Note: the PDK is modified. The flow below ran on IHP SG13G2 with a modified .lib file, in which the cells' delays, pin capacitances and power were randomly rescaled. The results are therefore not those of the original IHP SG13G2. The other PDK files (.lef, .gds, wire RC) are unchanged.

==> config.mk <==
export PLATFORM = ihp-sg13g2
export DESIGN_NAME = ram64
export DESIGN_NICKNAME = d
export VERILOG_FILES = /design/src/rtl/ram64_pkg.sv /design/src/rtl/ram64_ram8.sv /design/src/rtl/ram64.sv
export SDC_FILE = /design/constraint.sdc
export NUM_CORES = 2
export LEC_CHECK = 0
export BUFFER_PORTS_ARGS = -buffer_cell sg13g2_buf_2
export CORE_ASPECT_RATIO = 1.75
export CORE_MARGIN = 20
export CORE_UTILIZATION = 47
export CTS_BUF_LIST = sg13g2_buf_8
export DETAILED_ROUTE_END_ITERATION = 8
export LIB_FILES = /design/modified/sg13g2_stdcell_typ_1p20V_25C.lib
export SKIP_LAST_GASP = 1
export SLEW_MARGIN = 20
export SYNTH_ARGS = -nofsm -noshare
export SYNTH_HDL_FRONTEND = slang
export SYNTH_SLANG_ARGS = --single-unit
==> constraint.sdc <==
create_clock -name clk -period 6.5 [get_ports clk]
set_clock_uncertainty 0.2 [all_clocks]
set_input_delay 1.3 -clock clk [delete_from_list [all_inputs] [get_ports clk]]
set_output_delay 1.3 -clock clk [all_outputs]
set_load 0.02 [all_outputs]
==> src/rtl/ram64_pkg.sv <==
// Shared widths, select fields and load-routing helper for the ram64 memory slice.
package ram64_pkg;
    localparam int WIDTH    = 16;
    localparam int ADDR_W   = 6;
    localparam int BANK_MSB = 5;
    localparam int BANK_LSB = 3;
    localparam int WORD_MSB = 2;
    localparam int WORD_LSB = 0;

    typedef logic [WIDTH-1:0] word_t;

    // DMux8Way: route a single load onto one of eight outputs.
    function automatic logic [7:0] dmux8way(input logic i_load, input logic [2:0] i_sel);
        logic [7:0] v_out;
        v_out        = 8'h00;
        v_out[i_sel] = i_load;
        return v_out;
    endfunction
endpackage

==> src/rtl/ram64_ram8.sv <==
// register16 storage cell and the 8-word ram8 bank built from it.
import ram64_pkg::*;

module register16 (
    input  logic  clk,
    input  logic  reset,
    input  word_t in,
    input  logic  load,
    output word_t out
);
    word_t r_q;
    word_t w_d;

    // Mux16 hold/load select
    assign w_d = load ? in : r_q;

    always_ff @(posedge clk) begin
        if (reset) r_q <= '0;
        else       r_q <= w_d;
    end

    assign out = r_q;
endmodule

module ram8 (
    input  logic       clk,
    input  logic       reset,
    input  word_t      in,
    input  logic       load,
    input  logic [2:0] address,
    output word_t      out
);
    logic [7:0] w_word_load;
    word_t      w_word_out [8];

    assign w_word_load = dmux8way(load, address);

    for (genvar g = 0; g < 8; g++) begin : g_word
        register16 u_reg (
            .clk   (clk),
            .reset (reset),
            .in    (in),
            .load  (w_word_load[g]),
            .out   (w_word_out[g])
        );
    end

    assign out = w_word_out[address];

    a_word_load_onehot0: assert property (@(posedge clk) $onehot0(w_word_load));
endmodule

==> src/rtl/ram64.sv <==
// 64 x 16 Hack-style RAM: eight ram8 banks, synchronous write, combinational read.
import ram64_pkg::*;

module ram64 (
    input  logic              clk,
    input  logic              reset,
    input  logic [WIDTH-1:0]  in,
    input  logic              load,
    input  logic [ADDR_W-1:0] address,
    output logic [WIDTH-1:0]  out
);
    logic [7:0] w_bank_load;
    logic [2:0] w_bank_sel;
    logic [2:0] w_word_sel;
    word_t      w_bank_out [8];

    assign w_bank_sel  = address[BANK_MSB:BANK_LSB];
    assign w_word_sel  = address[WORD_MSB:WORD_LSB];
    assign w_bank_load = dmux8way(load, w_bank_sel);

    for (genvar g = 0; g < 8; g++) begin : g_bank
        ram8 u_ram8 (
            .clk     (clk),
            .reset   (reset),
            .in      (in),
            .load    (w_bank_load[g]),
            .address (w_word_sel),
            .out     (w_bank_out[g])
        );
    end

    // Mux8Way16 across banks
    assign out = w_bank_out[w_bank_sel];

    a_bank_load_onehot0: assert property (@(posedge clk) $onehot0(w_bank_load));
endmodule

==> ihp-sg13g2_excerpts/config.mk <==
# From ihp-sg13g2/config.mk (excerpt)
# The design's config.mk overrides what is set with ?=.
export DONT_USE_CELLS += \
sg13g2_lgcp_1 \
sg13g2_sighold \
sg13g2_slgcp_1 \
sg13g2_dfrbp_2
export MIN_ROUTING_LAYER    ?= Metal2
export MAX_ROUTING_LAYER    ?= Metal5
==> ihp-sg13g2_excerpts/tech.lef <==
# From ihp-sg13g2/lef/sg13g2_tech.lef (excerpt)
LAYER Metal2
  TYPE ROUTING ;
  DIRECTION VERTICAL ;
  PITCH 0.48 ;
  WIDTH 0.20 ;
END Metal2
LAYER Metal3
  TYPE ROUTING ;
  DIRECTION HORIZONTAL ;
  PITCH 0.42 ;
  WIDTH 0.20 ;
END Metal3
LAYER Metal4
  TYPE ROUTING ;
  DIRECTION VERTICAL ;
  PITCH 0.48 ;
  WIDTH 0.20 ;
END Metal4
LAYER Metal5
  TYPE ROUTING ;
  DIRECTION HORIZONTAL ;
  PITCH 0.42 ;
  WIDTH 0.20 ;
END Metal5
# From ihp-sg13g2/lef/sg13g2_stdcell.lef (excerpt)
SITE CoreSite
  CLASS CORE ;
  SIZE 0.48 BY 3.78 ;
END CoreSite
==> ihp-sg13g2_excerpts/setRC.tcl <==
# From ihp-sg13g2/setRC.tcl (excerpt)
# Resistance in kohm and capacitance in pF, per um of wire. Final timing uses extracted values instead.
set_layer_rc -layer Metal2 -resistance 2.53519E-03 -capacitance 1.69121E-04
set_layer_rc -layer Metal3 -resistance 1.54329E-03 -capacitance 1.82832E-04
set_layer_rc -layer Metal4 -resistance 6.31424E-04 -capacitance 1.66454E-04
set_layer_rc -layer Metal5 -resistance 6.84051E-04 -capacitance 8.57431E-05
set_wire_rc -signal -resistance 2.07259E-03 -capacitance 1.73072E-04
set_wire_rc -clock -resistance 2.48603E-03 -capacitance 1.44812E-04
==> ihp-sg13g2_excerpts/modified/cells.lib <==
/* modified .lib: these are not the original PDK's values */
/* An excerpt, not the whole library; the values are the modified ones that the flow read. Cells:
   for some kinds of gate, the type with the most instances after synthesis. It also covers part of
   the worst setup path after layout. Some of that path's arcs have their delay table, with only the
   index points near the path's slews and loads. Where several tables fit an arc's edges, the
   slowest sets its delay; tables that set no delay on this path are left out. Further tables are
   examples, with their first few index points only. Everything else is left out. */
/* /design/modified/sg13g2_stdcell_typ_1p20V_25C.lib (modified) */
library (sg13g2_stdcell_typ_1p20V_25C) {
  delay_model : table_lookup;
  capacitive_load_unit (1,pf);
  leakage_power_unit : "1pW";
  time_unit : "1ns";
  voltage_unit : "1V";
  nom_voltage : 1.2;
  power_lut_template (POWER_7x7ds1) {
    variable_1 : input_transition_time;
    variable_2 : total_output_net_capacitance;
  }
  lu_table_template (TIMING_DELAY_7x7ds1) {
    variable_1 : input_net_transition;
    variable_2 : total_output_net_capacitance;
  }
  power_lut_template (passive_POWER_7x1ds1) {
    variable_1 : input_transition_time;
  }
  cell (sg13g2_a21oi_1) {
    area : 9.072;
    cell_leakage_power : 66.3967;
    pin (Y) {
      direction : "output";
      function : "!((A1*A2)+B1)";
      internal_power () {
        related_pin : "B1";
        rise_power (POWER_7x7ds1) {
          index_1 ("0.0186, 0.0966, 0.174");
          index_2 ("0.001, 0.0234, 0.039");
          values ( \
            "0.0020284, 0.00243311, 0.00239577", \
            "0.00197463, 0.00220801, 0.00225145", \
            "0.00211392, 0.00213877, 0.00219259" \
          );
        }
      }
    }
    pin (A1) {
      direction : "input";
      capacitance : 0.00418935;
      rise_capacitance : 0.00415043;
      fall_capacitance : 0.00422827;
    }
    pin (A2) {
      direction : "input";
      capacitance : 0.00423879;
      rise_capacitance : 0.00430319;
      fall_capacitance : 0.00417439;
    }
    pin (B1) {
      direction : "input";
      capacitance : 0.00400082;
      rise_capacitance : 0.00409883;
      fall_capacitance : 0.00390283;
    }
  }
  cell (sg13g2_a22oi_1) {
    area : 10.8486;
    pin (Y) {
      direction : "output";
      function : "!((A1*A2)+(B1*B2))";
      timing () {
        related_pin : "B1";
        timing_sense : negative_unate;
        timing_type : combinational;
        when : "(A1 * !A2)";
        cell_rise (TIMING_DELAY_7x7ds1) {
          index_1 ("0.0966, 0.174, 0.3294");
          index_2 ("0.001, 0.0234");
          values ( \
            "0.151537, 0.389643", \
            "0.187624, 0.449167", \
            "0.237702, 0.555525" \
          );
        }
      }
    }
    pin (A1) {
      direction : "input";
      capacitance : 0.00431402;
      rise_capacitance : 0.00428199;
      fall_capacitance : 0.00434604;
    }
    pin (A2) {
      direction : "input";
      capacitance : 0.00430301;
      rise_capacitance : 0.00437441;
      fall_capacitance : 0.00423162;
    }
    pin (B1) {
      direction : "input";
      capacitance : 0.00422264;
      rise_capacitance : 0.00441332;
      fall_capacitance : 0.00403197;
    }
    pin (B2) {
      direction : "input";
      capacitance : 0.00419139;
      rise_capacitance : 0.00427952;
      fall_capacitance : 0.00410328;
    }
  }
  cell (sg13g2_and2_1) {
    area : 9.072;
    cell_leakage_power : 70.1811;
    pin (X) {
      direction : "output";
      function : "(A*B)";
      timing () {
        related_pin : "A";
        timing_sense : positive_unate;
        timing_type : combinational;
        cell_rise (TIMING_DELAY_7x7ds1) {
          index_1 ("0.0186, 0.0966");
          index_2 ("0.001, 0.0234, 0.039");
          values ( \
            "0.0967943, 0.19722, 0.261026", \
            "0.143791, 0.245638, 0.309333" \
          );
        }
      }
    }
    pin (A) {
      direction : "input";
      capacitance : 0.00272054;
      rise_capacitance : 0.00272248;
      fall_capacitance : 0.00271859;
    }
    pin (B) {
      direction : "input";
      capacitance : 0.00271365;
      rise_capacitance : 0.00277077;
      fall_capacitance : 0.00265653;
    }
  }
  cell (sg13g2_buf_1) {
    area : 7.2576;
    cell_leakage_power : 62.8807;
    pin (X) {
      direction : "output";
      function : "A";
    }
    pin (A) {
      direction : "input";
      capacitance : 0.00242183;
      rise_capacitance : 0.00245322;
      fall_capacitance : 0.00239043;
    }
  }
  cell (sg13g2_buf_2) {
    area : 9.072;
    pin (X) {
      direction : "output";
      function : "A";
      timing () {
        related_pin : "A";
        timing_sense : positive_unate;
        timing_type : combinational;
        cell_rise (TIMING_DELAY_7x7ds1) {
          index_1 ("0.0186, 0.0966, 0.174");
          index_2 ("0.078, 0.1296");
          values ( \
            "0.183564, 0.261271", \
            "0.225115, 0.302768", \
            "0.25295, 0.330699" \
          );
        }
      }
    }
    pin (A) {
      direction : "input";
      capacitance : 0.00280261;
      rise_capacitance : 0.00284941;
      fall_capacitance : 0.00275581;
    }
  }
  cell (sg13g2_dfrbpq_1) {
    area : 48.9888;
    cell_leakage_power : 296.099;
    pin (Q) {
      direction : "output";
      function : "IQ";
      timing () {
        related_pin : "CLK";
        timing_sense : non_unate;
        timing_type : rising_edge;
        cell_rise (TIMING_DELAY_7x7ds1) {
          index_1 ("0.0186, 0.0966, 0.174");
          index_2 ("0.001, 0.0234");
          values ( \
            "0.237594, 0.336765", \
            "0.294702, 0.394747", \
            "0.333719, 0.43358" \
          );
        }
      }
    }
    pin (CLK) {
      direction : "input";
      capacitance : 0.00290816;
      rise_capacitance : 0.00311782;
      fall_capacitance : 0.00266357;
      internal_power () {
        rise_power (passive_POWER_7x1ds1) {
          index_1 ("0.0186, 0.0966");
          values ( \
            "0.013698, 0.013219" \
          );
        }
      }
    }
    pin (D) {
      direction : "input";
      capacitance : 0.0014906;
      rise_capacitance : 0.00148001;
      fall_capacitance : 0.00150121;
    }
    pin (RESET_B) {
      direction : "input";
      capacitance : 0.00534099;
      rise_capacitance : 0.00535142;
      fall_capacitance : 0.0053323;
    }
    ff (IQ,IQN) {
      clear : "RESET_B'";
      clocked_on : "CLK";
      next_state : "D";
    }
  }
  cell (sg13g2_inv_1) {
    area : 5.4432;
    cell_leakage_power : 27.0914;
    pin (Y) {
      direction : "output";
      function : "!(A)";
      timing () {
        related_pin : "A";
        timing_sense : negative_unate;
        timing_type : combinational;
        cell_rise (TIMING_DELAY_7x7ds1) {
          index_1 ("0.0186, 0.0966");
          index_2 ("0.001, 0.0234, 0.039");
          values ( \
            "0.0298188, 0.123101, 0.185799", \
            "0.0577584, 0.1847, 0.249896" \
          );
        }
      }
    }
    pin (A) {
      direction : "input";
      capacitance : 0.00381371;
      rise_capacitance : 0.00388254;
      fall_capacitance : 0.00374489;
    }
  }
  cell (sg13g2_mux2_1) {
    area : 18.144;
    cell_leakage_power : 120.706;
    pin (X) {
      direction : "output";
      function : "(!S*A0)+(S*A1)";
      timing () {
        related_pin : "S";
        timing_sense : negative_unate;
        timing_type : combinational;
        when : "(A0 * !A1)";
        cell_fall (TIMING_DELAY_7x7ds1) {
          index_1 ("0.3294, 0.6408");
          index_2 ("0.001, 0.0234, 0.039");
          values ( \
            "0.355813, 0.460723, 0.518437", \
            "0.426783, 0.531731, 0.589596" \
          );
        }
      }
    }
    pin (A0) {
      direction : "input";
      capacitance : 0.0030308;
      rise_capacitance : 0.00307708;
      fall_capacitance : 0.00298451;
    }
    pin (A1) {
      direction : "input";
      capacitance : 0.00314422;
      rise_capacitance : 0.00319032;
      fall_capacitance : 0.00309813;
    }
    pin (S) {
      direction : "input";
      capacitance : 0.00550484;
      rise_capacitance : 0.00555528;
      fall_capacitance : 0.00545439;
    }
  }
  cell (sg13g2_nand2_1) {
    area : 7.2576;
    cell_leakage_power : 35.7481;
    pin (Y) {
      direction : "output";
      function : "!(A*B)";
      timing () {
        related_pin : "B";
        timing_sense : negative_unate;
        timing_type : combinational;
        cell_fall (TIMING_DELAY_7x7ds1) {
          index_1 ("0.0966, 0.174, 0.3294, 0.6408");
          index_2 ("0.001, 0.0234");
          values ( \
            "0.0728272, 0.201373", \
            "0.0902449, 0.239558", \
            "0.112646, 0.302055", \
            "0.142404, 0.3993" \
          );
        }
      }
      internal_power () {
        related_pin : "B";
        rise_power (POWER_7x7ds1) {
          index_1 ("0.0186, 0.0966");
          index_2 ("0.001, 0.0234, 0.039");
          values ( \
            "0.00182224, 0.00196007, 0.00193701", \
            "0.00167973, 0.0018329, 0.00183776" \
          );
        }
      }
    }
    pin (A) {
      direction : "input";
      capacitance : 0.00392486;
      rise_capacitance : 0.00398159;
      fall_capacitance : 0.00386814;
    }
    pin (B) {
      direction : "input";
      capacitance : 0.00405024;
      rise_capacitance : 0.0042106;
      fall_capacitance : 0.00388987;
    }
  }
  cell (sg13g2_nor2_1) {
    area : 7.2576;
    cell_leakage_power : 52.2418;
    pin (Y) {
      direction : "output";
      function : "!(A+B)";
    }
    pin (A) {
      direction : "input";
      capacitance : 0.0031319;
      rise_capacitance : 0.00310255;
      fall_capacitance : 0.00316126;
    }
    pin (B) {
      direction : "input";
      capacitance : 0.00300663;
      rise_capacitance : 0.00308255;
      fall_capacitance : 0.0029307;
    }
  }
  cell (sg13g2_nor3_1) {
    area : 9.072;
    pin (Y) {
      direction : "output";
      function : "!(A+B+C)";
      timing () {
        related_pin : "B";
        timing_sense : negative_unate;
        timing_type : combinational;
        cell_fall (TIMING_DELAY_7x7ds1) {
          index_1 ("0.6408, 1.263, 2.5074");
          index_2 ("0.001, 0.0234");
          values ( \
            "0.114038, 0.274816", \
            "0.144752, 0.375915", \
            "0.176127, 0.502094" \
          );
        }
      }
    }
    pin (A) {
      direction : "input";
      capacitance : 0.00310131;
      rise_capacitance : 0.00305923;
      fall_capacitance : 0.00314337;
    }
    pin (B) {
      direction : "input";
      capacitance : 0.00311293;
      rise_capacitance : 0.00310303;
      fall_capacitance : 0.00312284;
    }
    pin (C) {
      direction : "input";
      capacitance : 0.00298572;
      rise_capacitance : 0.00306547;
      fall_capacitance : 0.00290598;
    }
  }
  cell (sg13g2_o21ai_1) {
    area : 9.072;
    cell_leakage_power : 64.5864;
    pin (Y) {
      direction : "output";
      function : "!((A1+A2)*B1)";
      timing () {
        related_pin : "A1";
        timing_sense : negative_unate;
        timing_type : combinational;
        cell_rise (TIMING_DELAY_7x7ds1) {
          index_1 ("0.0186, 0.0966, 0.174");
          index_2 ("0.001, 0.0234");
          values ( \
            "0.0641678, 0.214682", \
            "0.0915344, 0.245791", \
            "0.109329, 0.272414" \
          );
        }
      }
    }
    pin (A1) {
      direction : "input";
      capacitance : 0.00364127;
      rise_capacitance : 0.00374131;
      fall_capacitance : 0.00354123;
    }
    pin (A2) {
      direction : "input";
      capacitance : 0.00360785;
      rise_capacitance : 0.00380974;
      fall_capacitance : 0.00340595;
    }
    pin (B1) {
      direction : "input";
      capacitance : 0.0034664;
      rise_capacitance : 0.00356359;
      fall_capacitance : 0.00336921;
    }
  }
  cell (sg13g2_or2_1) {
    area : 9.072;
    cell_leakage_power : 78.1286;
    pin (X) {
      direction : "output";
      function : "(A+B)";
    }
    pin (A) {
      direction : "input";
      capacitance : 0.00303656;
      rise_capacitance : 0.00302494;
      fall_capacitance : 0.00304817;
    }
    pin (B) {
      direction : "input";
      capacitance : 0.00282546;
      rise_capacitance : 0.00288922;
      fall_capacitance : 0.00276168;
    }
  }
  cell (sg13g2_or4_1) {
    area : 14.5152;
    pin (X) {
      direction : "output";
      function : "(A+B+C+D)";
      timing () {
        related_pin : "D";
        timing_sense : positive_unate;
        timing_type : combinational;
        cell_fall (TIMING_DELAY_7x7ds1) {
          index_1 ("0.0966, 0.174");
          index_2 ("0.001, 0.0234, 0.039");
          values ( \
            "0.174905, 0.266335, 0.309926", \
            "0.200075, 0.291924, 0.335836" \
          );
        }
      }
    }
    pin (A) {
      direction : "input";
      capacitance : 0.00318306;
      rise_capacitance : 0.00319925;
      fall_capacitance : 0.00316686;
    }
    pin (B) {
      direction : "input";
      capacitance : 0.00307149;
      rise_capacitance : 0.00311467;
      fall_capacitance : 0.00302833;
    }
    pin (C) {
      direction : "input";
      capacitance : 0.0030312;
      rise_capacitance : 0.00309391;
      fall_capacitance : 0.00296851;
    }
    pin (D) {
      direction : "input";
      capacitance : 0.00293022;
      rise_capacitance : 0.00305848;
      fall_capacitance : 0.00280195;
    }
  }
  cell (sg13g2_tiehi) {
    area : 7.2576;
    cell_leakage_power : 52.2595;
    pin (L_HI) {
      direction : "output";
      function : "1";
    }
  }
}
# results with the modified .lib
[Cells and area after synthesis, for the excerpt's cell types]
Cells by type
  nand2_1: count 2148, total area 15589.3 um2
  a21oi_1: count 1117, total area 10133.4 um2
  dfrbpq_1: count 1024, total area 50164.5 um2
  buf_1: count 240, total area 1741.8 um2
  mux2_1: count 181, total area 3284.1 um2
  a22oi_1: count 172, total area 1866.0 um2
  buf_2: count 140, total area 1270.1 um2
  nor2_1: count 109, total area 791.1 um2
  o21ai_1: count 94, total area 852.8 um2
  or2_1: count 38, total area 344.7 um2
  and2_1: count 22, total area 199.6 um2
  nor3_1: count 18, total area 163.3 um2
  inv_1: count 5, total area 27.2 um2
  or4_1: count 4, total area 58.1 um2
  tiehi: count 1, total area 7.3 um2
  types not in the excerpt (22): count 636, total area 11026.1 um2
  total: count 5949, total area 97519.3 um2

[Slew, load and delay along the final worst setup path]
Loads are pin plus wire capacitance. Wire resistance can move a delay away from a plain table lookup.
Launch
  kind: input -> output
  input arrival: 1.3000 ns
Arc by arc
  buf_2: pins A -> X, edges rise -> rise, input wire delay 0.0000 ns, slew at the input 0.0001 ns, load 0.0801 pF, arc delay 0.1741 ns, output arrival 1.4742 ns
  buf_8: pins A -> X, edges rise -> rise, input wire delay 0.0023 ns, slew at the input 0.1824 ns, load 0.0581 pF, arc delay 0.1545 ns, output arrival 1.6310 ns
  buf_1: pins A -> X, edges rise -> rise, input wire delay 0.0017 ns, slew at the input 0.0505 ns, load 0.0736 pF, arc delay 0.2898 ns, output arrival 1.9225 ns
  buf_1: pins A -> X, edges rise -> rise, input wire delay 0.0008 ns, slew at the input 0.3273 ns, load 0.0950 pF, arc delay 0.4313 ns, output arrival 2.3546 ns
  mux2_1: pins S -> X, edges rise -> fall, input wire delay 0.0039 ns, slew at the input 0.4207 ns, load 0.0359 pF, arc delay 0.5270 ns, output arrival 2.8854 ns
  a22oi_1: pins B1 -> Y, edges fall -> rise, input wire delay 0.0017 ns, slew at the input 0.2019 ns, load 0.0064 pF, arc delay 0.2626 ns, output arrival 3.1498 ns
  nand2_1: pins B -> Y, edges rise -> fall, input wire delay 0.0001 ns, slew at the input 0.2097 ns, load 0.0046 pF, arc delay 0.1205 ns, output arrival 3.2703 ns
  a221oi_1: pins B1 -> Y, edges fall -> rise, input wire delay 0.0000 ns, slew at the input 0.0907 ns, load 0.0267 pF, arc delay 0.6095 ns, output arrival 3.8799 ns
  nor3_1: pins B -> Y, edges rise -> fall, input wire delay 0.0008 ns, slew at the input 0.6671 ns, load 0.0061 pF, arc delay 0.1524 ns, output arrival 4.0331 ns
  or4_1: pins D -> X, edges fall -> fall, input wire delay 0.0001 ns, slew at the input 0.1208 ns, load 0.0249 pF, arc delay 0.2782 ns, output arrival 4.3114 ns
  buf_2: pins A -> X, edges fall -> fall, input wire delay 0.0008 ns, slew at the input 0.1170 ns, load 0.0243 pF, arc delay 0.1465 ns, output arrival 4.4587 ns
End of the path
  data arrival time: 4.4591 ns
  data required time: 5.0000 ns
  slack: 0.5409 ns

# results with the modified .lib
==> flow_summary.ini <==
[timing]
timing.fmax_ghz = 0.1678
rsz0062_at_grt = false
slew-limit-headroom_pct = 67.17
finalHoldViolations = 0
setup_tns_ps = 0
drv_fanout = 1
setup_viol = 0
worstMarginPinSlew_ps = 823.1
post-route-period-util_pct = 91.68
min_period_ps = 5959
report.final.slew_viol_count = 0

[cts]
max-clock-path-buffers = 4
root_buffer = buf_8
ctsHtreeMaxLevel = 5
cts_made_buffers = 177
hold_buffers = 0
cts_tree = built
cts.repair.resized = 0
path_clk_slew_ps = 40
postCtsSetupBuffers = 0
clk_latency_ps = 530
clock_sinks = 1024

[hold_path]
whs_endpoint = g_bank[0].u_ram8.g_word[0].u_reg.out[12]
hold_path.class = flip-flop to flip-flop
worstHoldStart = g_bank[0].u_ram8.g_word[0].u_reg.out[12]
whs_path_depth = 2

[floorplan]
start_util_pct = 47.45
die_w_um = 384.3
die_y_um = 642.6
ios = 41
die-area_sq_mm = 0.2470
design.core.area_sq_mm = 0.2055
tapCellCount = 0
rows = 158

[yosys]
yosys_most_used_dff = dfrbpq_1
synth_common_cells = nand2_1 (2,148), a21oi_1 (1,117), dfrbpq_1 (1,024)
yosys_warnings = 1
synth.most_common_cell = nand2_1
synth_top_area_share_pct = 51.44
yosysTopAreaCell = dfrbpq_1
ys_types = 37
synth_area_sq_mm = 0.09753
seq_area_frac_synth_pct = 51.44
syn_avg_cell_area_sq_um = 16.39
syn_inst = 5949
ys_top_cells_by_area = dfrbpq_1 (51%), nand2_1 (16%), a21oi_1 (10%)
ys_seq_elements = 1024

[detailed_routing]
dr_wl_metal3_um = 111300
wirelength_um = 286000
routedWlPerCell_um = 38.98
drc = 0
route.metal4.wl_um = 34780
firstDrtPassIters = 5
vias = 50117
ant_nets = 0
wl_metal2_um = 139200
viasPerCell = 6.831
drtIter0Drc = 5254

[grt]
first_global_vias = 46318
grt_overflow = 0
grt_max_degree = 17
grt_pass1_wl_um = 401400
grt_antenna_before_repair = 1
grt_use_total_pct = 14.64

[finish]
insertedDiodeCount = 0
largest_reg_flops = 1024
fill_cells = 11839
fin_cells = 7337
final_nets = 7364
drive_gt1_share_pct = 3.748
synthToLayoutAreaGrowth_pct = 9.876

[setup_path]
worst_ep_required_time_ps = 5000
critical_path.startpoint = address[2]
crit_buf_inv = 5
crit_path_end_kind = primary output
reg2reg_to = g_bank[0].u_ram8.g_word[0].u_reg.out[15]
r2r_cells = 2
path_cells = buf_2, buf_8, buf_1, buf_1, mux2_1, a22oi_1, nand2_1, a221oi_1, nor3_1, or4_1, buf_2
r2r_start = g_bank[0].u_ram8.g_word[0].u_reg.out[15]
max_stage_delay_ps = 610
critPathLaunchType = primary input
r2r_setup_slack_ps = 5350
cpLargestDelayFamily = buffers and inverters
critical_path_class = primary input to primary output
cp_slowest_cell = a221oi_1
cp_max_fo = 8
crit_arrival_ps = 4460

[placed_design]
hpwl_um = 226600
place_inst = 7160
globalplace.congestion = 0.5689
portBuffers = 40

[pwr]
irDropWorstVdd_mv = 11.99
power_leakage_nw = 5453
p_per_area_mw_per_mm2 = 152.9
finalPower_mw = 16.38

[outcome]
status = complete, but fails checks
violations = fanout limit

[run]
drv_cap = 0
==> through the flow <==
step | util [%] | setup WS, ps | instance area, sq um | hold WS [ps]
3_3_place_gp | 50.10 | 613.3 | 103000 | 275.2
4_1_cts | 52.13 | 680.0 | 107200 | 297.3
6_report | 52.13 | 540.9 | 107200 | 294.8
2_1_floorplan | - | 2227 | 105000 | 258.2
5_1_grt | 52.13 | 509.3 | 107200 | 315.9
3_5_place_dp | 50.10 | 682.2 | 103000 | 282.3
==> area by class of cell <==
cell class,count,area (sq um),area share (%)
flip-flops and latches,1024,50160,46.81
multi-input cells,4231,38760,36.17
tie cells,1024,7432,6.935
repair buffers,873,6568,6.129
clock buffers,177,4175,3.896
inverters,8,56.25,0.05249
==> cells by family after synthesis <==
family | share of synthesized area (%)
simple gates | 19.08
mux | 5.712
other cells | 0.007442
compound gates | 14.94
buf+inv | 8.812
flops | 51.44
==> layer usage <==
metal | global-route usage (%) | vias up | part of all wire (%)
Metal5 | 0.04938 | - | 0.28
Metal4 | 2.155 | 88 | 12
Metal3 | 20.20 | 3248 | 39
Metal2 | 38.09 | 24166 | 49
Metal1 | - | 22615 | -
==> worst register-to-register path: cells and delay by family (launching register included) <==
kind / cells / stage delay, ps
flip-flops: 1 / 430
AND/OR/NAND/NOR: 1 / 140
AO/OA/AOI/OAI: 1 / 160
==> worst max-delay path by stage <==
stage | depth (start not counted) | slack, ps | to
floorplan | 8 | 2230 | out[14]
detailed placement | 11 | 680 | out[11]
global placement | 12 | 610 | out[8]
global route | 12 | 510 | out[1]
CTS | 11 | 680 | out[11]
finish | 11 | 540 | out[11]
==> cells in the final DEF, fill, tap and decap left out <==
cell,netlist,final
nand2_1,2148,2148
a21oi_1,1117,1117
dfrbpq_1,1024,1024
tiehi,1,1024
buf_1,240,788
mux2_1,181,181
buf_8,87,179
a22oi_1,172,172
nor2_1,109,109
a221oi_1,102,102
o21ai_1,94,94
buf_2,140,74
mux4_1,60,60
nand3_1,47,47
or2_1,38,38
nand2b_1,34,34
nand4_1,27,27
and2_1,22,22
a21o_1,19,19
nor3_1,18,18
nor2b_1,12,12
buf_4,208,9
or3_1,7,7
inv_1,5,5
nand2_2,5,5
or4_1,4,4
and3_1,3,3
nor4_1,3,3
nand3b_1,3,3
inv_4,2,2
nor2_2,2,2
nor2b_2,1,1
inv_2,1,1
nand2b_2,1,1
and2_2,1,1
and4_1,1,1
==> power breakdown <==
part	internal (mW)	switching (mW)	total, mW
combinational	0.238	0.583	0.822
sequential	10.6	0.0117	10.6
clock	3.18	1.77	4.96
No activity file was read; power rests on OpenSTA's default activity.
